The PDK used here is IHP SG13G2 with a modified .lib file: the timing, capacitance and power values were changed, while the .lef, .gds and wire RC files are unchanged. All results below are for the modified .lib, and differ from what the original PDK gives.

<file path="src/rtl/gpio_ctrl.sv">
// gpio_ctrl: bus slave between the core data bus and the 32-bit GPIO port.
// Decodes word-indexed register accesses with a two-state req/ack handshake,
// drives the GPIO port write strobes, keeps readback shadows of the output and
// direction registers, and adds per-pin edge interrupts with a level o_Irq.
module gpio_ctrl #(
  parameter int WIDTH  = 32,
  parameter int ADDR_W = 3
) (
  input  logic              i_Clk,
  input  logic              i_rst,
  input  logic              i_Req,
  input  logic              i_We,
  input  logic [ADDR_W-1:0] i_Addr,
  input  logic [WIDTH-1:0]  i_WData,
  output logic              o_Ack,
  output logic [WIDTH-1:0]  o_RData,
  output logic              o_Irq,
  input  logic [WIDTH-1:0]  i_DIN,
  output logic [WIDTH-1:0]  o_DD,
  output logic              o_WEO,
  output logic              o_WER
);

  // Register word indices; slots 6 and 7 are unmapped.
  localparam logic [ADDR_W-1:0] A_DOUT  = ADDR_W'(0);
  localparam logic [ADDR_W-1:0] A_DIR   = ADDR_W'(1);
  localparam logic [ADDR_W-1:0] A_DIN   = ADDR_W'(2);
  localparam logic [ADDR_W-1:0] A_IEN   = ADDR_W'(3);
  localparam logic [ADDR_W-1:0] A_IRISE = ADDR_W'(4);
  localparam logic [ADDR_W-1:0] A_PEND  = ADDR_W'(5);

  typedef enum logic [0:0] {
    ST_IDLE = 1'b0,
    ST_ACK  = 1'b1
  } state_t;

  state_t            r_State;
  state_t            w_NextState;
  logic              w_Capture;
  logic              w_InAck;

  // Transaction latched in the capture cycle, consumed in the ACK cycle.
  logic              r_We;
  logic [ADDR_W-1:0] r_Addr;
  logic [WIDTH-1:0]  r_WData;

  logic [WIDTH-1:0]  r_RData;
  logic [WIDTH-1:0]  r_DD;
  logic [WIDTH-1:0]  r_DoutS;
  logic [WIDTH-1:0]  r_DirS;
  logic [WIDTH-1:0]  r_Ien;
  logic [WIDTH-1:0]  r_Irise;
  logic [WIDTH-1:0]  r_Pend;
  logic [WIDTH-1:0]  r_DinPrev;
  logic              r_Irq;

  logic [WIDTH-1:0]  w_RdMux;
  logic [WIDTH-1:0]  w_Rise;
  logic [WIDTH-1:0]  w_Fall;
  logic [WIDTH-1:0]  w_Evt;
  logic [WIDTH-1:0]  w_Clr;
  logic              w_WrDout;
  logic              w_WrDir;
  logic              w_WrIen;
  logic              w_WrIrise;
  logic              w_WrPend;

  // Handshake state register; reset aborts any transaction in flight.
  always_ff @(posedge i_Clk) begin
    if (i_rst) begin
      r_State <= ST_IDLE;
    end else begin
      r_State <= w_NextState;
    end
  end

  // Next-state logic: IDLE captures a request, ACK always lasts one cycle.
  always_comb begin
    w_NextState = r_State;
    w_Capture   = 1'b0;
    case (r_State)
      ST_IDLE: begin
        if (i_Req) begin
          w_Capture   = 1'b1;
          w_NextState = ST_ACK;
        end
      end
      ST_ACK: begin
        w_NextState = ST_IDLE;
      end
      default: begin
        w_NextState = ST_IDLE;
      end
    endcase
  end

  assign w_InAck = (r_State == ST_ACK);

  // Write commits happen in the ACK cycle using the latched transaction.
  always_comb begin
    w_WrDout  = 1'b0;
    w_WrDir   = 1'b0;
    w_WrIen   = 1'b0;
    w_WrIrise = 1'b0;
    w_WrPend  = 1'b0;
    if (w_InAck && r_We) begin
      case (r_Addr)
        A_DOUT:  w_WrDout  = 1'b1;
        A_DIR:   w_WrDir   = 1'b1;
        A_IEN:   w_WrIen   = 1'b1;
        A_IRISE: w_WrIrise = 1'b1;
        A_PEND:  w_WrPend  = 1'b1;
        default: begin
        end
      endcase
    end
  end

  // Readback mux evaluated at capture time so DATA_IN reflects that cycle.
  always_comb begin
    w_RdMux = '0;
    case (i_Addr)
      A_DOUT:  w_RdMux = r_DoutS;
      A_DIR:   w_RdMux = r_DirS;
      A_DIN:   w_RdMux = i_DIN;
      A_IEN:   w_RdMux = r_Ien;
      A_IRISE: w_RdMux = r_Irise;
      A_PEND:  w_RdMux = r_Pend;
      default: w_RdMux = '0;
    endcase
  end

  // Latch the request fields when a transaction is accepted.
  always_ff @(posedge i_Clk) begin
    if (i_rst) begin
      r_We    <= 1'b0;
      r_Addr  <= '0;
      r_WData <= '0;
    end else if (w_Capture) begin
      r_We    <= i_We;
      r_Addr  <= i_Addr;
      r_WData <= i_WData;
    end
  end

  // Read data is loaded only for an accepted read, so it is zero outside ACK.
  always_ff @(posedge i_Clk) begin
    if (i_rst) begin
      r_RData <= '0;
    end else if (w_Capture && !i_We) begin
      r_RData <= w_RdMux;
    end else begin
      r_RData <= '0;
    end
  end

  // Port write data is loaded for port writes and otherwise holds its value.
  always_ff @(posedge i_Clk) begin
    if (i_rst) begin
      r_DD <= '0;
    end else if (w_Capture && i_We && ((i_Addr == A_DOUT) || (i_Addr == A_DIR))) begin
      r_DD <= i_WData;
    end
  end

  // Shadow and interrupt configuration registers update at the end of ACK.
  always_ff @(posedge i_Clk) begin
    if (i_rst) begin
      r_DoutS <= '0;
      r_DirS  <= '0;
      r_Ien   <= '0;
      r_Irise <= '0;
    end else begin
      if (w_WrDout) begin
        r_DoutS <= r_WData;
      end
      if (w_WrDir) begin
        r_DirS <= r_WData;
      end
      if (w_WrIen) begin
        r_Ien <= r_WData;
      end
      if (w_WrIrise) begin
        r_Irise <= r_WData;
      end
    end
  end

  // Edge events only on enabled input pins; driven outputs never raise PEND.
  assign w_Rise = i_DIN & ~r_DinPrev;
  assign w_Fall = ~i_DIN & r_DinPrev;
  assign w_Evt  = r_DirS & r_Ien & ((r_Irise & w_Rise) | (~r_Irise & w_Fall));
  assign w_Clr  = w_WrPend ? r_WData : '0;

  // Pending bits: write-1-to-clear, with a same-cycle event taking priority.
  always_ff @(posedge i_Clk) begin
    if (i_rst) begin
      r_DinPrev <= '0;
      r_Pend    <= '0;
    end else begin
      r_DinPrev <= i_DIN;
      r_Pend    <= (r_Pend & ~w_Clr) | w_Evt;
    end
  end

  // Interrupt line follows the enabled pending bits one cycle later.
  always_ff @(posedge i_Clk) begin
    if (i_rst) begin
      r_Irq <= 1'b0;
    end else begin
      r_Irq <= |(r_Pend & r_Ien);
    end
  end

  assign o_Ack   = w_InAck;
  assign o_RData = r_RData;
  assign o_DD    = r_DD;
  assign o_WEO   = w_WrDout;
  assign o_WER   = w_WrDir;
  assign o_Irq   = r_Irq;

endmodule

</file>
<file path="config.mk">
export PLATFORM = ihp-sg13g2
export DESIGN_NAME = gpio_ctrl
export DESIGN_NICKNAME = d
export VERILOG_FILES = /design/src/rtl/gpio_ctrl.sv
export SDC_FILE = /design/constraint.sdc
export NUM_CORES = 1
export LEC_CHECK = 0
export BUFFER_PORTS_ARGS = -buffer_cell sg13g2_buf_2
export CAP_MARGIN = 20
export CORE_AREA = 18 18 238 241
export DETAILED_ROUTE_END_ITERATION = 8
export DIE_AREA = 0 0 256 259
export GPL_TIMING_DRIVEN = 0
export LIB_FILES = /design/modified/sg13g2_stdcell_typ_1p20V_25C.lib
export PLACE_DENSITY = 0.76
export SLEW_MARGIN = 20
export SYNTH_ARGS = -nofsm -noshare
export SYNTH_HDL_FRONTEND = slang
export SYNTH_SLANG_ARGS = --single-unit
</file>
<file path="constraint.sdc">
create_clock -name i_Clk -period 2.5 [get_ports i_Clk]
set_clock_uncertainty 0.05 [all_clocks]
set_input_delay 0 -clock i_Clk [delete_from_list [all_inputs] [get_ports i_Clk]]
set_output_delay 0 -clock i_Clk [all_outputs]
set_load 0.02 [all_outputs]
</file>
<file path="ihp-sg13g2_excerpts/config.mk">
# Excerpt of ihp-sg13g2/config.mk
# The design's config.mk overrides what is set with ?=.
export DONT_USE_CELLS += \
sg13g2_lgcp_1 \
sg13g2_sighold \
sg13g2_slgcp_1 \
sg13g2_dfrbp_2
export IO_PLACER_V ?= Metal2
export IO_PLACER_H ?= Metal3
export MIN_ROUTING_LAYER    ?= Metal2
export MAX_ROUTING_LAYER    ?= Metal5
</file>
<file path="ihp-sg13g2_excerpts/tech.lef">
# Excerpt of ihp-sg13g2/lef/sg13g2_tech.lef
LAYER Metal2
  TYPE ROUTING ;
  DIRECTION VERTICAL ;
  PITCH 0.48 ;
  WIDTH 0.20 ;
END Metal2
LAYER Metal3
  TYPE ROUTING ;
  DIRECTION HORIZONTAL ;
  PITCH 0.42 ;
  WIDTH 0.20 ;
END Metal3
LAYER Metal4
  TYPE ROUTING ;
  DIRECTION VERTICAL ;
  PITCH 0.48 ;
  WIDTH 0.20 ;
END Metal4
LAYER Metal5
  TYPE ROUTING ;
  DIRECTION HORIZONTAL ;
  PITCH 0.42 ;
  WIDTH 0.20 ;
END Metal5
# Excerpt of ihp-sg13g2/lef/sg13g2_stdcell.lef
SITE CoreSite
  CLASS CORE ;
  SIZE 0.48 BY 3.78 ;
END CoreSite
</file>
<file path="ihp-sg13g2_excerpts/setRC.tcl">
# Excerpt of ihp-sg13g2/setRC.tcl
# kohm/um and pF/um, for estimates until the routed wires are extracted.
set_layer_rc -layer Metal2 -resistance 2.53519E-03 -capacitance 1.69121E-04
set_layer_rc -layer Metal3 -resistance 1.54329E-03 -capacitance 1.82832E-04
set_layer_rc -layer Metal4 -resistance 6.31424E-04 -capacitance 1.66454E-04
set_layer_rc -layer Metal5 -resistance 6.84051E-04 -capacitance 8.57431E-05
set_wire_rc -signal -resistance 2.07259E-03 -capacitance 1.73072E-04
set_wire_rc -clock -resistance 2.48603E-03 -capacitance 1.44812E-04
</file>
<file path="ihp-sg13g2_excerpts/modified/cells.lib">
/* Modified .lib (not the original IHP SG13G2 values) */
/* Excerpt of the modified library that the flow read. Cells: for some kinds of gate, the type with
   the most total area after synthesis of the first run. It also covers part of the worst setup path
   after synthesis of the first run. Some of that path's arcs have their delay table, with only the
   index points near the path's slews and loads. Further tables are examples, with their first few
   index points only. Other cells, attributes and tables are omitted. */
/* /design/modified/sg13g2_stdcell_typ_1p20V_25C.lib (modified) */
library (sg13g2_stdcell_typ_1p20V_25C) {
  delay_model : table_lookup;
  capacitive_load_unit (1,pf);
  leakage_power_unit : "1pW";
  time_unit : "1ns";
  voltage_unit : "1V";
  nom_voltage : 1.2;
  power_lut_template (POWER_7x7ds1) {
    variable_1 : input_transition_time;
    variable_2 : total_output_net_capacitance;
  }
  lu_table_template (TIMING_DELAY_7x7ds1) {
    variable_1 : input_net_transition;
    variable_2 : total_output_net_capacitance;
  }
  power_lut_template (passive_POWER_7x1ds1) {
    variable_1 : input_transition_time;
  }
  cell (sg13g2_a21oi_1) {
    area : 9.072;
    cell_leakage_power : 167.136;
    pin (Y) {
      direction : "output";
      function : "!((A1*A2)+B1)";
      max_capacitance : 0.3;
      timing () {
        related_pin : "A1";
        timing_sense : negative_unate;
        timing_type : combinational;
        cell_rise (TIMING_DELAY_7x7ds1) {
          index_1 ("0.0186, 0.0966");
          index_2 ("0.001, 0.0234");
          values ( \
            "0.0403428, 0.153685", \
            "0.0624771, 0.181599" \
          );
        }
      }
      internal_power () {
        related_pin : "B1";
        rise_power (POWER_7x7ds1) {
          index_1 ("0.0186, 0.0966");
          index_2 ("0.001, 0.0234");
          values ( \
            "0.00372608, 0.00446951", \
            "0.00362731, 0.00405602" \
          );
        }
      }
    }
    pin (A1) {
      direction : "input";
      capacitance : 0.00319476;
      rise_capacitance : 0.00316508;
      fall_capacitance : 0.00322444;
    }
    pin (A2) {
      direction : "input";
      capacitance : 0.00323246;
      rise_capacitance : 0.00328157;
      fall_capacitance : 0.00318335;
    }
    pin (B1) {
      direction : "input";
      capacitance : 0.00305099;
      rise_capacitance : 0.00312573;
      fall_capacitance : 0.00297626;
    }
  }
  cell (sg13g2_and4_1) {
    area : 14.5152;
    cell_leakage_power : 199.001;
    pin (X) {
      direction : "output";
      function : "(A*B*C*D)";
      max_capacitance : 0.3;
      timing () {
        related_pin : "A";
        timing_sense : positive_unate;
        timing_type : combinational;
        cell_rise (TIMING_DELAY_7x7ds1) {
          index_1 ("0.0186, 0.0966");
          index_2 ("0.001, 0.0234, 0.039");
          values ( \
            "0.118334, 0.204516, 0.251907", \
            "0.149614, 0.23651, 0.283816" \
          );
        }
      }
    }
    pin (A) {
      direction : "input";
      capacitance : 0.00272524;
      rise_capacitance : 0.00270986;
      fall_capacitance : 0.00274061;
    }
    pin (B) {
      direction : "input";
      capacitance : 0.00287016;
      rise_capacitance : 0.0029098;
      fall_capacitance : 0.00283051;
    }
    pin (C) {
      direction : "input";
      capacitance : 0.00286487;
      rise_capacitance : 0.00291522;
      fall_capacitance : 0.00281452;
    }
    pin (D) {
      direction : "input";
      capacitance : 0.00287402;
      rise_capacitance : 0.00293523;
      fall_capacitance : 0.00281281;
    }
  }
  cell (sg13g2_buf_4) {
    area : 14.5152;
    pin (X) {
      direction : "output";
      function : "A";
      max_capacitance : 1.2;
      timing () {
        related_pin : "A";
        timing_sense : positive_unate;
        timing_type : combinational;
        cell_fall (TIMING_DELAY_7x7ds1) {
          index_1 ("0.0186, 0.0966");
          index_2 ("0.001, 0.0936, 0.156");
          values ( \
            "0.069938, 0.141844, 0.181506", \
            "0.111827, 0.184862, 0.2247" \
          );
        }
      }
    }
    pin (A) {
      direction : "input";
      capacitance : 0.00322087;
      rise_capacitance : 0.0033575;
      fall_capacitance : 0.00308425;
    }
  }
  cell (sg13g2_buf_8) {
    area : 23.5872;
    cell_leakage_power : 1426.94;
    pin (X) {
      direction : "output";
      function : "A";
      max_capacitance : 2.4;
    }
    pin (A) {
      direction : "input";
      capacitance : 0.00745223;
      rise_capacitance : 0.0075767;
      fall_capacitance : 0.00732777;
    }
  }
  cell (sg13g2_dfrbpq_1) {
    area : 48.9888;
    cell_leakage_power : 740.248;
    pin (Q) {
      direction : "output";
      function : "IQ";
      max_capacitance : 0.3;
      timing () {
        related_pin : "CLK";
        timing_sense : non_unate;
        timing_type : rising_edge;
        cell_rise (TIMING_DELAY_7x7ds1) {
          index_1 ("0.0186, 0.0966, 0.174");
          index_2 ("0.0234, 0.039");
          values ( \
            "0.265867, 0.317846", \
            "0.311642, 0.363761", \
            "0.3423, 0.394405" \
          );
        }
      }
    }
    pin (CLK) {
      direction : "input";
      capacitance : 0.00279738;
      rise_capacitance : 0.00299904;
      fall_capacitance : 0.0025621;
      internal_power () {
        rise_power (passive_POWER_7x1ds1) {
          index_1 ("0.0186, 0.0966, 0.174");
          values ( \
            "0.0154655, 0.0149247, 0.0149617" \
          );
        }
      }
    }
    pin (D) {
      direction : "input";
      capacitance : 0.00143382;
      rise_capacitance : 0.00142363;
      fall_capacitance : 0.00144402;
    }
    pin (RESET_B) {
      direction : "input";
      capacitance : 0.00513753;
      rise_capacitance : 0.00514756;
      fall_capacitance : 0.00512916;
    }
    ff (IQ,IQN) {
      clear : "RESET_B'";
      clocked_on : "CLK";
      next_state : "D";
    }
  }
  cell (sg13g2_inv_1) {
    area : 5.4432;
    cell_leakage_power : 110.886;
    pin (Y) {
      direction : "output";
      function : "!(A)";
      max_capacitance : 0.3;
    }
    pin (A) {
      direction : "input";
      capacitance : 0.00255203;
      rise_capacitance : 0.00259809;
      fall_capacitance : 0.00250598;
    }
  }
  cell (sg13g2_inv_4) {
    area : 10.8864;
    pin (Y) {
      direction : "output";
      function : "!(A)";
      max_capacitance : 1.2;
      timing () {
        related_pin : "A";
        timing_sense : negative_unate;
        timing_type : combinational;
        cell_rise (TIMING_DELAY_7x7ds1) {
          index_1 ("0.0186, 0.0966");
          index_2 ("0.001, 0.0936");
          values ( \
            "0.0121983, 0.061619", \
            "0.0226782, 0.0925815" \
          );
        }
      }
    }
    pin (A) {
      direction : "input";
      capacitance : 0.00998678;
      rise_capacitance : 0.0101658;
      fall_capacitance : 0.00980762;
    }
  }
  cell (sg13g2_mux2_1) {
    area : 18.144;
    cell_leakage_power : 583.823;
    pin (X) {
      direction : "output";
      function : "(!S*A0)+(S*A1)";
      max_capacitance : 0.3;
      timing () {
        related_pin : "A0";
        timing_sense : positive_unate;
        timing_type : combinational;
        cell_rise (TIMING_DELAY_7x7ds1) {
          index_1 ("0.0186, 0.0966, 0.174");
          index_2 ("0.001, 0.0234");
          values ( \
            "0.104979, 0.198819", \
            "0.152169, 0.246451", \
            "0.184282, 0.27975" \
          );
        }
      }
    }
    pin (A0) {
      direction : "input";
      capacitance : 0.00294738;
      rise_capacitance : 0.00299239;
      fall_capacitance : 0.00290236;
    }
    pin (A1) {
      direction : "input";
      capacitance : 0.00305769;
      rise_capacitance : 0.00310251;
      fall_capacitance : 0.00301286;
    }
    pin (S) {
      direction : "input";
      capacitance : 0.00535333;
      rise_capacitance : 0.00540239;
      fall_capacitance : 0.00530427;
    }
  }
  cell (sg13g2_nand2_1) {
    area : 7.2576;
    cell_leakage_power : 144.617;
    pin (Y) {
      direction : "output";
      function : "!(A*B)";
      max_capacitance : 0.3;
      internal_power () {
        related_pin : "B";
        rise_power (POWER_7x7ds1) {
          index_1 ("0.0186, 0.0966, 0.174");
          index_2 ("0.001, 0.0234, 0.039");
          values ( \
            "0.00270459, 0.00290915, 0.00287493", \
            "0.00249308, 0.00272041, 0.00272762", \
            "0.00265438, 0.00263491, 0.00268636" \
          );
        }
      }
    }
    pin (A) {
      direction : "input";
      capacitance : 0.00253962;
      rise_capacitance : 0.00257632;
      fall_capacitance : 0.00250291;
    }
    pin (B) {
      direction : "input";
      capacitance : 0.00262075;
      rise_capacitance : 0.00272451;
      fall_capacitance : 0.00251698;
    }
  }
  cell (sg13g2_nand3b_1) {
    area : 12.7008;
    pin (Y) {
      direction : "output";
      function : "!(!A_N*B*C)";
      max_capacitance : 0.3;
      timing () {
        related_pin : "B";
        timing_sense : negative_unate;
        timing_type : combinational;
        cell_fall (TIMING_DELAY_7x7ds1) {
          index_1 ("0.0186, 0.0966, 0.174");
          index_2 ("0.001, 0.0234, 0.039");
          values ( \
            "0.071414, 0.244373, 0.362896", \
            "0.102905, 0.286943, 0.406053", \
            "0.12448, 0.326441, 0.447747" \
          );
        }
      }
    }
    pin (A_N) {
      direction : "input";
      capacitance : 0.00195585;
      rise_capacitance : 0.00198222;
      fall_capacitance : 0.00192948;
    }
    pin (B) {
      direction : "input";
      capacitance : 0.00261632;
      rise_capacitance : 0.00270934;
      fall_capacitance : 0.00252329;
    }
    pin (C) {
      direction : "input";
      capacitance : 0.00263106;
      rise_capacitance : 0.00273781;
      fall_capacitance : 0.00252431;
    }
  }
  cell (sg13g2_nor2b_1) {
    area : 9.072;
    cell_leakage_power : 332.158;
    pin (Y) {
      direction : "output";
      function : "!(A+!B_N)";
      max_capacitance : 0.3;
      timing () {
        related_pin : "A";
        timing_sense : negative_unate;
        timing_type : combinational;
        cell_rise (TIMING_DELAY_7x7ds1) {
          index_1 ("0.0186, 0.0966");
          index_2 ("0.001, 0.0234, 0.039");
          values ( \
            "0.0339091, 0.161364, 0.247926", \
            "0.0559239, 0.195226, 0.281897" \
          );
        }
      }
    }
    pin (A) {
      direction : "input";
      capacitance : 0.00242649;
      rise_capacitance : 0.00248783;
      fall_capacitance : 0.00236515;
    }
    pin (B_N) {
      direction : "input";
      capacitance : 0.00188072;
      rise_capacitance : 0.00190579;
      fall_capacitance : 0.00185566;
    }
  }
  cell (sg13g2_o21ai_1) {
    area : 9.072;
    cell_leakage_power : 173.497;
    pin (Y) {
      direction : "output";
      function : "!((A1+A2)*B1)";
      max_capacitance : 0.3;
      timing () {
        related_pin : "A1";
        timing_sense : negative_unate;
        timing_type : combinational;
        cell_rise (TIMING_DELAY_7x7ds1) {
          index_1 ("0.0186, 0.0966, 0.174");
          index_2 ("0.001, 0.0234");
          values ( \
            "0.0608258, 0.203501", \
            "0.086767, 0.232989", \
            "0.103634, 0.258226" \
          );
        }
      }
    }
    pin (A1) {
      direction : "input";
      capacitance : 0.00300068;
      rise_capacitance : 0.00308312;
      fall_capacitance : 0.00291824;
    }
    pin (A2) {
      direction : "input";
      capacitance : 0.00297313;
      rise_capacitance : 0.00313951;
      fall_capacitance : 0.00280676;
    }
    pin (B1) {
      direction : "input";
      capacitance : 0.00285657;
      rise_capacitance : 0.00293666;
      fall_capacitance : 0.00277648;
    }
  }
  cell (sg13g2_or2_1) {
    area : 9.072;
    cell_leakage_power : 172.343;
    pin (X) {
      direction : "output";
      function : "(A+B)";
      max_capacitance : 0.3;
      timing () {
        related_pin : "B";
        timing_sense : positive_unate;
        timing_type : combinational;
        cell_fall (TIMING_DELAY_7x7ds1) {
          index_1 ("0.0186, 0.0966, 0.174");
          index_2 ("0.001, 0.0234");
          values ( \
            "0.0705334, 0.123652", \
            "0.0967411, 0.150569", \
            "0.115329, 0.170399" \
          );
        }
      }
    }
    pin (A) {
      direction : "input";
      capacitance : 0.00254281;
      rise_capacitance : 0.00253308;
      fall_capacitance : 0.00255254;
    }
    pin (B) {
      direction : "input";
      capacitance : 0.00236603;
      rise_capacitance : 0.00241943;
      fall_capacitance : 0.00231263;
    }
  }
  cell (sg13g2_tiehi) {
    area : 7.2576;
    cell_leakage_power : 146.327;
    pin (L_HI) {
      direction : "output";
      function : "1";
    }
  }
}
</file>
Results with the modified .lib:
-- After elaboration in Yosys (flattened, before gate mapping)
Index checks and enable logic that the tools add are counted.
Widths: inputs -> output; s select.
- register bits: 294
- bits of input ports: 71
- output and inout port bits: 68
- logic and storage cells: 63
- equality and inequality tests: 9
- muxes and demuxes: 15
- bitwise operators: 16
- reduce and logical (&&, ||, !) cells: 10
- operators with widths (cell ; count):
    $and 32x32->32 ; 8
    $pmux 32 s6 ; 1
    $not 32->32 ; 4
    $or 32x32->32 ; 2
    $mux 32 ; 1
    $reduce_or 32->1 ; 1
    $eq 3x3->1 const B ; 4
    $mux 1 ; 12
    $eq 3x2->1 const B ; 3
    $eq 3x1->1 const B ; 2
    $logic_not 3->1 ; 2
    $logic_and 1x1->1 ; 4
    $not 1->1 ; 2
    $pmux 1 s2 ; 1
    $reduce_or 2->1 ; 1
    $logic_not 1->1 ; 1
    $logic_or 1x1->1 ; 1

-- Longest topological paths before layout
Gate-level depths: netlist of the first run.
- depth after elaboration: 7
- mapped depth: 8
- gate-level depth less buffers: 5

-- Least setup slack after synthesis of the first run
OpenSTA, ideal clock, no wires.
- kind: register to register
- from: reg r_State (netlist: o_Ack)
- to: reg r_DirS[22]
- library setup time: 0.150 ns
- arrival time: 1.002 ns
- data required time: 2.300 ns
- setup slack: 1.298 ns
- cell stages (with the launch flop): 9
- path buffers: 3
- clock period less this slack: 1.202 ns
- cells stage by stage: dfrbpq_1 -> buf_16 -> nand3b_1 -> or2_1 -> buf_4 -> inv_4 -> buf_4 -> nand2_1 -> a21oi_1
- longest elaborated chain between the ends: 2
- RTL lines (item ; line ; source):
    start: declaration ; 37 ; state_t r_State;
    start signal: assignment ; 73 ; r_State <= w_NextState;
    $logic_and 1x1->1 ; 106 ; if (w_InAck && r_We) begin
    $mux 1 ; 106 ;
    net o_WER ; 21 ; output logic o_WER
    end signal: assignment ; 178 ; r_DirS <= r_WData;
    end: declaration ; 50 ; logic [WIDTH-1:0] r_DirS;
The timed path passes the listed nets, and every way through them passes these cells.
A chain may end at the register's enable or synchronous reset.

-- Worst setup path in the final report of the first run
- from: reg r_State (netlist: o_Ack)
- to: reg r_RData[0] (netlist: o_RData[0])
- longest elaborated chain between the ends: 4
- RTL lines (item ; line ; source):
    $mux 1 ; 81 ; case (r_State)
    $logic_and 1x1->1 ; 150 ; end else if (w_Capture && !i_We) begin
    $not 1->1 (no source line) ; n/a ;
    $reduce_or 2->1 (no source line) ; n/a ;
    end signal: assignment ; 151 ; r_RData <= w_RdMux;
    end: declaration ; 47 ; logic [WIDTH-1:0] r_RData;
Every way passes these cells.

-- Cells and area after synthesis of the first run, for the excerpt's cell types
- cells by type (cell type ; count ; total area (µm²)):
    dfrbpq_1 ; 294 ; 14402.7
    nand2_1 ; 393 ; 2852.2
    a21oi_1 ; 229 ; 2077.5
    mux2_1 ; 53 ; 961.6
    nor2b_1 ; 66 ; 598.8
    buf_8 ; 23 ; 542.5
    nand3b_1 ; 33 ; 419.1
    buf_4 ; 27 ; 391.9
    o21ai_1 ; 32 ; 290.3
    or2_1 ; 31 ; 281.2
    inv_1 ; 34 ; 185.1
    and4_1 ; 2 ; 29.0
    inv_4 ; 2 ; 21.8
    tiehi ; 1 ; 7.3
    types not in the excerpt (19) ; 295 ; 3184.2
    all cells ; 1515 ; 26245.2

-- Cell delays on the worst setup path before layout of the first run
OpenSTA, ideal clock, no wires.
- kind: register to register
- clock arrival at the launching flip-flop: 0.0000 ns
- arc by arc (cell type ; pins ; edges ; slew at the input (ns) ; fanout ; output load (pF) ; arc delay (ns) ; output arrival (ns)):
    dfrbpq_1 ; CLK to Q ; rise to rise ; 0.0000 ; 2 ; 0.0351 ; 0.2938 ; 0.2938
    buf_16 ; A to X ; rise to rise ; 0.1799 ; 8 ; 0.0234 ; 0.1389 ; 0.4328
    nand3b_1 ; B to Y ; rise to fall ; 0.0311 ; 2 ; 0.0049 ; 0.1066 ; 0.5394
    or2_1 ; B to X ; fall to fall ; 0.0897 ; 1 ; 0.0031 ; 0.0994 ; 0.6388
    buf_4 ; A to X ; fall to fall ; 0.0242 ; 6 ; 0.0216 ; 0.0890 ; 0.7277
    inv_4 ; A to Y ; fall to rise ; 0.0353 ; 6 ; 0.0182 ; 0.0245 ; 0.7522
    buf_4 ; A to X ; rise to rise ; 0.0212 ; 10 ; 0.0445 ; 0.1207 ; 0.8729
    nand2_1 ; B to Y ; rise to fall ; 0.0678 ; 1 ; 0.0032 ; 0.0770 ; 0.9499
    a21oi_1 ; A1 to Y ; fall to rise ; 0.0541 ; 1 ; 0.0014 ; 0.0526 ; 1.0025
- arrival time: 1.0025 ns
- data required time: 2.3005 ns
- setup slack: 1.2980 ns

Results with the modified .lib:
==> results of run 1 <==
state kept, by name (all words and copies together), names as in the netlist:
| name | flops |
|---|---|
| o_Ack | 1 |
| o_DD | 32 |
| o_Irq | 1 |
| o_RData | 32 |
| r_Addr | 3 |
| r_DinPrev | 32 |
| r_DirS | 32 |
| r_DoutS | 32 |
| r_Ien | 32 |
| r_Irise | 32 |
| r_Pend | 32 |
| r_WData | 32 |
| r_We | 1 |
cell usage in the layout (no fill, tap or decap), types with 33 or more instances in the layout:
cell type,n
inv_1,34
nand2_1,393
nand3b_1,33
nor2b_1,66
nor2_1,38
mux2_1,53
a22oi_1,99
dlygate4sd3_1,73
buf_1,163
buf_2,154
dfrbpq_1,294
a21oi_1,229
tiehi,294
buf_16,41
cells by family (layout without fill, tap and decap cells):
group           after synthesis  in the layout
buf+inv                     179            527
compound gates              382            382
other cells                   1            294
simple gates                595            595
flops                       294            294
mux                          64             64
through the flow:
step,utilization,hold WS [ns],cells
2_1_floorplan,-,0.0454,1808
3_3_place_gp,0.615,0.137,1942
3_5_place_dp,0.629,0.141,2033
4_1_cts,0.696,0.00212,2156
5_1_grt,0.696,0.0125,2156
6_report,0.696,0.0318,2156
final cells by class:
type	count	area (sq um)	area share
buffer	143	1680	0.0503
clock buffer	49	2030	0.0605
clock inverter	1	7.26	0.000217
inverter	36	207	0.00618
multi-input combinational	1041	9950	0.297
sequential	294	14400	0.430
tie	294	2130	0.0637
timing repair buffer	298	3070	0.0916
layer usage:
layer | vias up | track usage
Metal5 | - | 0.000469
Metal4 | 17 | 0.0207
Metal3 | 663 | 0.213
Metal2 | 5980 | 0.332
Metal1 | 6344 | -
what timing repair did:
action                                 4_1_cts  5_1_grt
hold buffers                                73        0
setup buffers                                0        0
setup endpoints to repair                    0        0
endpoints found under the hold margin      138        0
where the power goes:
group	internal [mW]	total (mW)	switching, mW
registers	9.03	9.04	0.0172
clock network	3.74	5.08	1.34
logic	0.393	0.771	0.378
worst max-delay path: cells and delay by family, from the launching register on:
kind | cells | cell delay [ns]
compound gates | 1 | 0.16
buf+inv | 5 | 0.86
simple gates | 3 | 0.47
flops | 1 | 0.25
worst paths after layout:
path	slack, ns	depth (start not counted)	to	startpoint
max	0.53	9	o_RData[0]	o_Ack
min reg2reg	0.29	2	o_DD[26]	o_DD[26]
max reg2reg	0.53	9	o_RData[0]	o_Ack
min	0.03	3	r_DinPrev[12]	i_rst
==> metrics.md, run 1 <==
| Metric | Value |
|---|---|
| HP Class | input port to flop |
| Synthesis Warnings | 1 |
| Setup ws final | 0.529 ns |
| Complex-gate fraction of the synthesized area | 0.143 |
| Register area share after synthesis | 0.549 |
| Max-slew violation count | 0 |
| I/O pin count | 139 |
| Arr. time, crit path | 2.08 ns |
| Die footprint | 66300 sq um |
| Count of final setup violators | 0 |
| Post-Route WL | 69.9 mm |
| Crit Path Category | flop to flop |
| Drt wl/cell | 32.4 um |
| Antenna-violating nets left | 0 |
| GRT Total Usage | 0.138 |
| Fin area | 33500 sq um |
| Worst-Skew Late Latency | 0.34 ns |
| Hold Vio Cnt, Final | 0 |
| Largest net degree at the start of global routing | 9 |
| Ratio of final minimum period to clock period | 0.788 |
| Metal4 WL | 6.28 mm |
| First-pass GRT wire length | 101 mm |
| Tmin final | 1.97 ns |
| Fraction of layout cells with a size suffix above 1 | 0.136 |
| Pre-CTS setup slack | 0.550 ns |
| Number of buffers created by CTS | 46 |
| CTS tree | built |
| XOR/XNOR Fraction of Synth Area | 0 |
| N_diodes | 0 |
| Routed Metal2 length | 33.0 mm |
| DR vias/cell | 6.03 |
| Area grow syn2layout | 27.5% |
| Total Power | 14.9 mW |
| Critical Path RT | 2.61 ns |
| Slew Limit Headroom | 0.778 |
| Max_cap viols | 0 |
| Tap cells | 0 |
| IR drop worst, VDD | 10500 uV |
| Placed wire-length estimate | 54.2 mm |
| Worst Setup Start Kind | flop |
| Tightest Pin Transition | 0.556 ns |
| Initial antenna violation count | 0 |
| Synthesized area per cell | 17.3 sq um |
| Clock transition at path regs | 0.03 ns |
| Die extent in y | 259 um |
| Vias post-DR | 13004 |
| Worst-path fanout max | 8 |
| Via count of the first global-routing pass | 12740 |
| Crit path capture type | flop |
| H-Tree Depth | 3 |
| Mux share of post-synthesis cell area | 0.0526 |
| Core footprint | 48100 sq um |
| Register bit total from synthesis | 294 |
| Mapped Cells | 1515 |
| Initial Util | 0.546 |
| Total clock sinks | 294 |
| Fmax | 507 MHz |
| Total grt overflow | 0 |
| Metal3 routed wirelength | 30.5 mm |
| Routability congestion estimate | 0.514 |
| Post-Synthesis Cell Area | 26200 sq um |
| Synth cell count leaders | nand2_1 (393), dfrbpq_1 (294), a21oi_1 (229) |
| Post-cts gate resize count | 0 |
| Synth top area cells | dfrbpq_1 (55%), nand2_1 (11%), a21oi_1 (7.9%) |
| Top cell type's share of synthesized area | 0.549 |
| Die Width | 256 um |
| # port buffers | 134 |
| Status | finished, final reports clean |
| Largest family of logic cells by synthesized area | simple AND/OR/NAND/NOR gates |
| Ys flop type | dfrbpq_1 |
| Nets | 2225 |
| Leak | 2530 nW |
| Root Driver | buf_8 |
| Simple-Gate Fraction of Synth Area | 0.183 |
| Crit-path max cell delay | 0.31 ns |
| Initial DRC Count | 974 |
| RSZ-0062 raised after global routing | false |
| Drt pass-1 iters | 5 |
| Filler Cell Count | 2265 |
| Yosys top cell by area | dfrbpq_1 |
| Worst-path cell chain | buf_16, nand2b_2, buf_8, buf_1, nor2_2, nand2_2, buf_8, buf_1, a21oi_2 |
| Setup TNS | 0 ns |
| Drt drc | 0 |
| DR top layer | Metal5 |
| FP Rows | 58 |
| Pwr Density | 445 nW/um^2 |
| Clk buf depth | 3 |
| Max-fanout violation count | 0 |
| Dpl cell area | 30300 sq um |
| Count leader, synth | nand2_1 |
| Critical-path top delay cell | buf_1 |
| Post-synth cell types | 33 |
(Power assumes the default switching activity.)
==> run 2, diff against run 1 <==
==> constraint.sdc (replaced) <==
create_clock -name i_Clk -period 2 [get_ports i_Clk]
set_clock_uncertainty 0.05 [all_clocks]
set_input_delay 0 -clock i_Clk [delete_from_list [all_inputs] [get_ports i_Clk]]
set_output_delay 0 -clock i_Clk [all_outputs]
set_load 0.02 [all_outputs]
Results with the modified .lib:
==> metrics.md, run 2 (synthesis results as in run 1) <==
| Metric | Value |
|---|---|
| Status | finished, final reports clean |
| Arr. time, crit path | 2.01 ns (-0.07 ns) |
| Drt drc | 0 (unchanged) |
| Root Driver | buf_8 |
| GRT Total Usage | 0.138 (unchanged) |
| Worst-path cell chain | buf_16, nand2b_2, buf_8, buf_1, nor2_2, nand2_2, buf_8, buf_1, nor2_2 |
| IR drop worst, VDD | 13100 uV (+25%) |
| Antenna-violating nets left | 0 (unchanged) |
| Clock transition at path regs | 0.03 ns (about the same) |
| Crit Path Category | flop to flop |
| Routability congestion estimate | 0.514 (unchanged) |
| Drt wl/cell | 32.4 um (about the same) |
| Critical Path RT | 2.13 ns (-0.48 ns) |
| Nets | 2225 (unchanged) |
| Leak | 2530 nW (about the same) |
| Max-slew violation count | 0 (unchanged) |
| Crit-path max cell delay | 0.30 ns (about the same) |
| Max-fanout violation count | 0 (unchanged) |
| Setup ws final | 0.114 ns (-0.415 ns) |
| Reg-to-reg slack, setup | 0.11 ns (-0.41 ns) |
| RSZ-0062 raised after global routing | false |
| Placed wire-length estimate | 54.2 mm (unchanged) |
| Total grt overflow | 0 (unchanged) |
| Hold Vio Cnt, Final | 0 (unchanged) |
| Worst-path fanout max | 8 (unchanged) |
| Worst-Skew Late Latency | 0.34 ns (about the same) |
| Postcts setup bufs | 0 (unchanged) |
| Most frequent cells in the layout | nand2_1 (393), dfrbpq_1 (294), tiehi (294) |
| Initial DRC Count | 1023 (+5.0%) |
| Max_cap viols | 0 (unchanged) |
| Largest net degree at the start of global routing | 9 (unchanged) |
| Crit path capture type | flop |
| Critical-path top delay cell | buf_1 |
| I/O pin count | 139 (unchanged) |
| R2R cell count | 9 (unchanged) |
| Fmax | 530 MHz (+4.5%) |
| Reg-to-Reg End | o_RData[8] |
| Worst Setup Start Kind | flop |
| CTS tree | built |
| Tightest Pin Transition | 0.561 ns (+0.00519 ns) |
| Count of final setup violators | 0 (unchanged) |
| Critical R2R Launch | o_Ack |
| Tmin final | 1.89 ns (-0.0851 ns) |
| Final std cells w/o fill | 2156 (unchanged) |
| Fraction of layout cells with a size suffix above 1 | 0.137 (+0.000928) |
| Core footprint | 48100 sq um (unchanged) |
| Area grow syn2layout | 27.6% (about the same) |
| FP Rows | 58 (unchanged) |
| Via count of the first global-routing pass | 12740 (unchanged) |
| Die extent in y | 259 um (unchanged) |
| Pwr Density | 556 nW/um^2 (+25%) |
| Pre-CTS setup slack | 0.0500 ns (-0.500 ns) |
| Setup TNS | 0 ns (unchanged) |
| Initial antenna violation count | 0 (unchanged) |
| HP Class | input port to flop |
| Total Power | 18.6 mW (+25%) |
| Commonest non-fill, non-tap cell in the layout | nand2_1 |
| First-pass GRT wire length | 101 mm (unchanged) |
| Crit path launch | o_Ack |
| DP Cell Count | 2033 (unchanged) |
| Clk buf depth | 3 (unchanged) |
| Die Width | 256 um (unchanged) |
| Tap cells | 0 (unchanged) |
| Initial Util | 0.546 (unchanged) |
| Vias post-DR | 12974 (-0.23%) |
| Die footprint | 66300 sq um (unchanged) |
| DR vias/cell | 6.02 (-0.23%) |
| Crit path to | o_RData[8] |
| Total clock sinks | 294 (unchanged) |
| Ratio of final minimum period to clock period | 0.943 (+0.155) |
| N_diodes | 0 (unchanged) |
| Drt pass-1 iters | 5 (unchanged) |
| Number of buffers created by CTS | 46 (unchanged) |
| Post-Route WL | 69.9 mm (about the same) |
| Slew Limit Headroom | 0.776 (-0.00207) |
| H-Tree Depth | 3 (unchanged) |
| # port buffers | 134 (unchanged) |
## run 2: changes by cell type in the layout (fill, tap and decap cells not counted)
cell and change:
buf_1 -2, buf_2 +2
## run 2: layout make-up
cell class | count | area (sq um)
Buffer | 143 | 1680
Clock buffer | 49 | 2030
Clock inverter | 1 | 7.26
Fill cell | 2265 | 14600
Inverter | 36 | 207
Multi-Input combinational cell | 1041 | 9950
Sequential cell | 294 | 14400
Tie cell | 294 | 2130
Timing Repair Buffer | 298 | 3070
## run 2: power breakdown
part / internal (mW) / switching (mW)
registers: 11.3 / 0.0214
logic: 0.492 / 0.471
clock network: 4.68 / 1.67
## run 2: critical path: cells and delay by family (launching register included)
kind	cells	cell delay, ns
flops	1	0.25
simple gates	4	0.58
buf+inv	5	0.85
## run 2: metal layers
layer / track usage / wire length [um]
Metal2: 0.332 / 32500
Metal5: 0.000469 / 119
Metal3: 0.213 / 30600
Metal4: 0.0207 / 6730
## run 2: what timing repair did
| item | 4_1_cts | 5_1_grt |
|---|---|---|
| hold endpoints to repair | 138 | 0 |
| setup endpoints to repair | 0 | 5 |
| resized for setup | 0 | 2 |
| hold buffers | 73 | 0 |
## run 2: how the worst min path moves through the flow
stage                         start             to  slack, ns  cells past startpoint
after detailed placement  i_DIN[19]  r_DinPrev[19]       0.14                      2
after global placement    i_DIN[25]  r_DinPrev[25]       0.14                      2
after global routing          i_rst  r_DinPrev[12]       0.01                      3
final                         i_rst  r_DinPrev[12]       0.01                      3
after CTS                     i_rst  r_DinPrev[12]      0.002                      3
after floorplan            i_DIN[0]   r_DinPrev[0]       0.05                      1
## run 2: through the flow
stage	utilization	hold slack [ns]	cell area (sq um)
finish	0.696	0.0128	33500
global route	0.696	0.0125	33500
CTS	0.696	0.00212	33500
detailed placement	0.629	0.141	30300
global placement	0.615	0.137	29600
floorplan	-	0.0454	28400
==> run 3, diff against run 2 <==
--- a/config.mk
+++ b/config.mk
@@ -13,6 +13,7 @@
 export GPL_TIMING_DRIVEN = 0
 export LIB_FILES = /design/modified/sg13g2_stdcell_typ_1p20V_25C.lib
 export PLACE_DENSITY = 0.76
+export RECOVER_POWER = 100
 export SLEW_MARGIN = 20
 export SYNTH_ARGS = -nofsm -noshare
 export SYNTH_HDL_FRONTEND = slang
Results with the modified .lib:
==> metrics.md, run 3 (synthesis results as in run 1) <==
| Metric | Value |
|---|---|
| Metal3 routed wirelength | 30.4 mm (-0.59%) |
| Dpl cell area | 30300 sq um (unchanged) |
| Worst path bufs/invs | 5 (unchanged) |
| H-Tree Depth | 3 (unchanged) |
| Root Driver | buf_8 |
| DR vias/cell | 6.04 (+0.31%) |
| Crit path capture type | flop |
| Tightest Pin Transition | 0.550 ns (-0.0111 ns) |
| Via count of the first global-routing pass | 12740 (unchanged) |
| Pwr Density | 564 nW/um^2 (+1.5%) |
| Post-Route WL | 69.8 mm (-0.11%) |
| GRT Total Usage | 0.138 (unchanged) |
| Area grow syn2layout | 25.6% |
| Worst Setup Start Kind | flop |
| Vias post-DR | 13014 (+0.31%) |
| Arr. time, crit path | 2.01 ns (about the same) |
| Largest net degree at the start of global routing | 9 (unchanged) |
| Most frequent cells in the layout | nand2_1 (393), dfrbpq_1 (294), tiehi (294) |
| Initial antenna violation count | 0 (unchanged) |
| Postcts setup bufs | 0 (unchanged) |
| RSZ-0062 raised after global routing | false |
| Antenna-violating nets left | 0 (unchanged) |
| Setup TNS | 0 ns (unchanged) |
| Max_cap viols | 0 (unchanged) |
| DR top layer | Metal5 |
| Fmax | 528 MHz (-0.35%) |
| Hold Vio Cnt, Final | 0 (unchanged) |
| Routability congestion estimate | 0.514 (unchanged) |
| Die footprint | 66300 sq um (unchanged) |
| Initial DRC Count | 965 (-5.7%) |
| Critical-path top delay cell | buf_1 |
| Ratio of final minimum period to clock period | 0.946 (+0.00331) |
| Metal4 WL | 7.09 mm (+5.4%) |
| Fraction of layout cells with a size suffix above 1 | 0.0784 (-0.0589) |
| Crit Path Category | flop to flop |
| Total clock sinks | 294 (unchanged) |
| FP Rows | 58 (unchanged) |
| Count of final setup violators | 0 (unchanged) |
| Worst-Skew Late Latency | 0.34 ns (about the same) |
| Placed wire-length estimate | 54.2 mm (unchanged) |
| N_diodes | 0 (unchanged) |
| Drt wl/cell | 32.4 um (-0.11%) |
| Leak | 2550 nW (+1.0%) |
| CTS tree | built |
| Total grt overflow | 0 (unchanged) |
| Tmin final | 1.89 ns (+0.00661 ns) |
| Fin area | 33000 sq um (-1.6%) |
| Slew Limit Headroom | 0.781 (+0.00441) |
| Initial Util | 0.546 (unchanged) |
| Critical Path RT | 2.11 ns (-0.02 ns) |
| Status | finished, final reports clean |
| Core footprint | 48100 sq um (unchanged) |
| Number of buffers created by CTS | 46 (unchanged) |
| Die Width | 256 um (unchanged) |
| Routed Metal2 length | 32.1 mm (-1.1%) |
| Core Util, Final | 0.685 (-0.0109) |
| Max-slew violation count | 0 (unchanged) |
| First-pass GRT wire length | 101 mm (unchanged) |
| Drt pass-1 iters | 5 (unchanged) |
| Clock transition at path regs | 0.03 ns (about the same) |
| Drt drc | 0 (unchanged) |
| Clk buf depth | 3 (unchanged) |
| IR drop worst, VDD | 13100 uV (about the same) |
| Top Family by Delay on Critical Path | buffers and inverters |
| I/O pin count | 139 (unchanged) |
| Worst-path cell chain | buf_16, nand2b_2, buf_8, buf_1, nor2_2, nand2_2, buf_8, buf_1, a21oi_2 |
| Crit-path max cell delay | 0.29 ns (about the same) |
| Worst-path fanout max | 8 (unchanged) |
| # port buffers | 134 (unchanged) |
| Commonest non-fill, non-tap cell in the layout | nand2_1 |
| HP Class | input port to flop |
| Max-fanout violation count | 0 (unchanged) |
| Filler Cell Count | 2344 (+3.5%) |
| Nets | 2225 (unchanged) |
| Die extent in y | 259 um (unchanged) |
| Tap cells | 0 (unchanged) |
-- run 3: layer usage --
layer   GRT usage  vias up
Metal1          -     6349
Metal2      0.332     5918
Metal3      0.213      727
Metal4     0.0207       20
Metal5   0.000469        -
-- run 3: tightest hold or removal path, cell delays in order --
cell,delay (ns)
buf_8,0.07
nor2_1,0.04
and3_1,0.09
buf_4,0.10
nand2_1,0.05
a21oi_1,0.05
-- run 3: layout make-up --
class	count	area (sq um)	share of cell area
Clock inverter	1	7.26	0.000220
Buffer	143	1400	0.0426
Inverter	36	201	0.00611
Multi-Input combinational cell	1041	9840	0.299
Clock buffer	49	2030	0.0615
Timing Repair Buffer	298	2940	0.0891
Tie cell	294	2130	0.0647
Sequential cell	294	14400	0.437
-- run 3: worst paths after layout --
kind,from,endpoint,slack [ns],cells after the start
worst max register to register,o_Ack,o_RData[11],0.11,9
worst min register to register,o_DD[26],o_DD[26],0.29,2
worst max-delay path,o_Ack,o_RData[11],0.11,9
worst min-delay path,i_Addr[1],o_DD[31],0.06,6
-- run 3: repair_timing --
action / CTS / global route
setup endpoints to repair: 0 / 5
resized for setup: 0 / 2
hold buffers: 73 / 0
endpoints found under the hold margin: 138 / 0
-- run 3: stage by stage --
| stage | std cells | hold WS [ns] | power, mW | setup slack [ns] |
|---|---|---|---|---|
| after floorplan | 1808 | 0.0454 | 11.9 | 0.798 |
| after global placement | 1942 | 0.137 | 12.1 | 0.606 |
| after detailed placement | 2033 | 0.141 | 12.2 | 0.0500 |
| after CTS | 2156 | 0.00212 | 18.6 | 0.0550 |
| after global routing | 2156 | 0.0555 | 18.9 | 0.0124 |
| final | 2156 | 0.0586 | 18.6 | 0.107 |
-- run 3: power breakdown --
part	internal (mW)	switching [mW]
Combinational	0.474	0.466
Sequential	11.3	0.0213
Clock	4.68	1.68
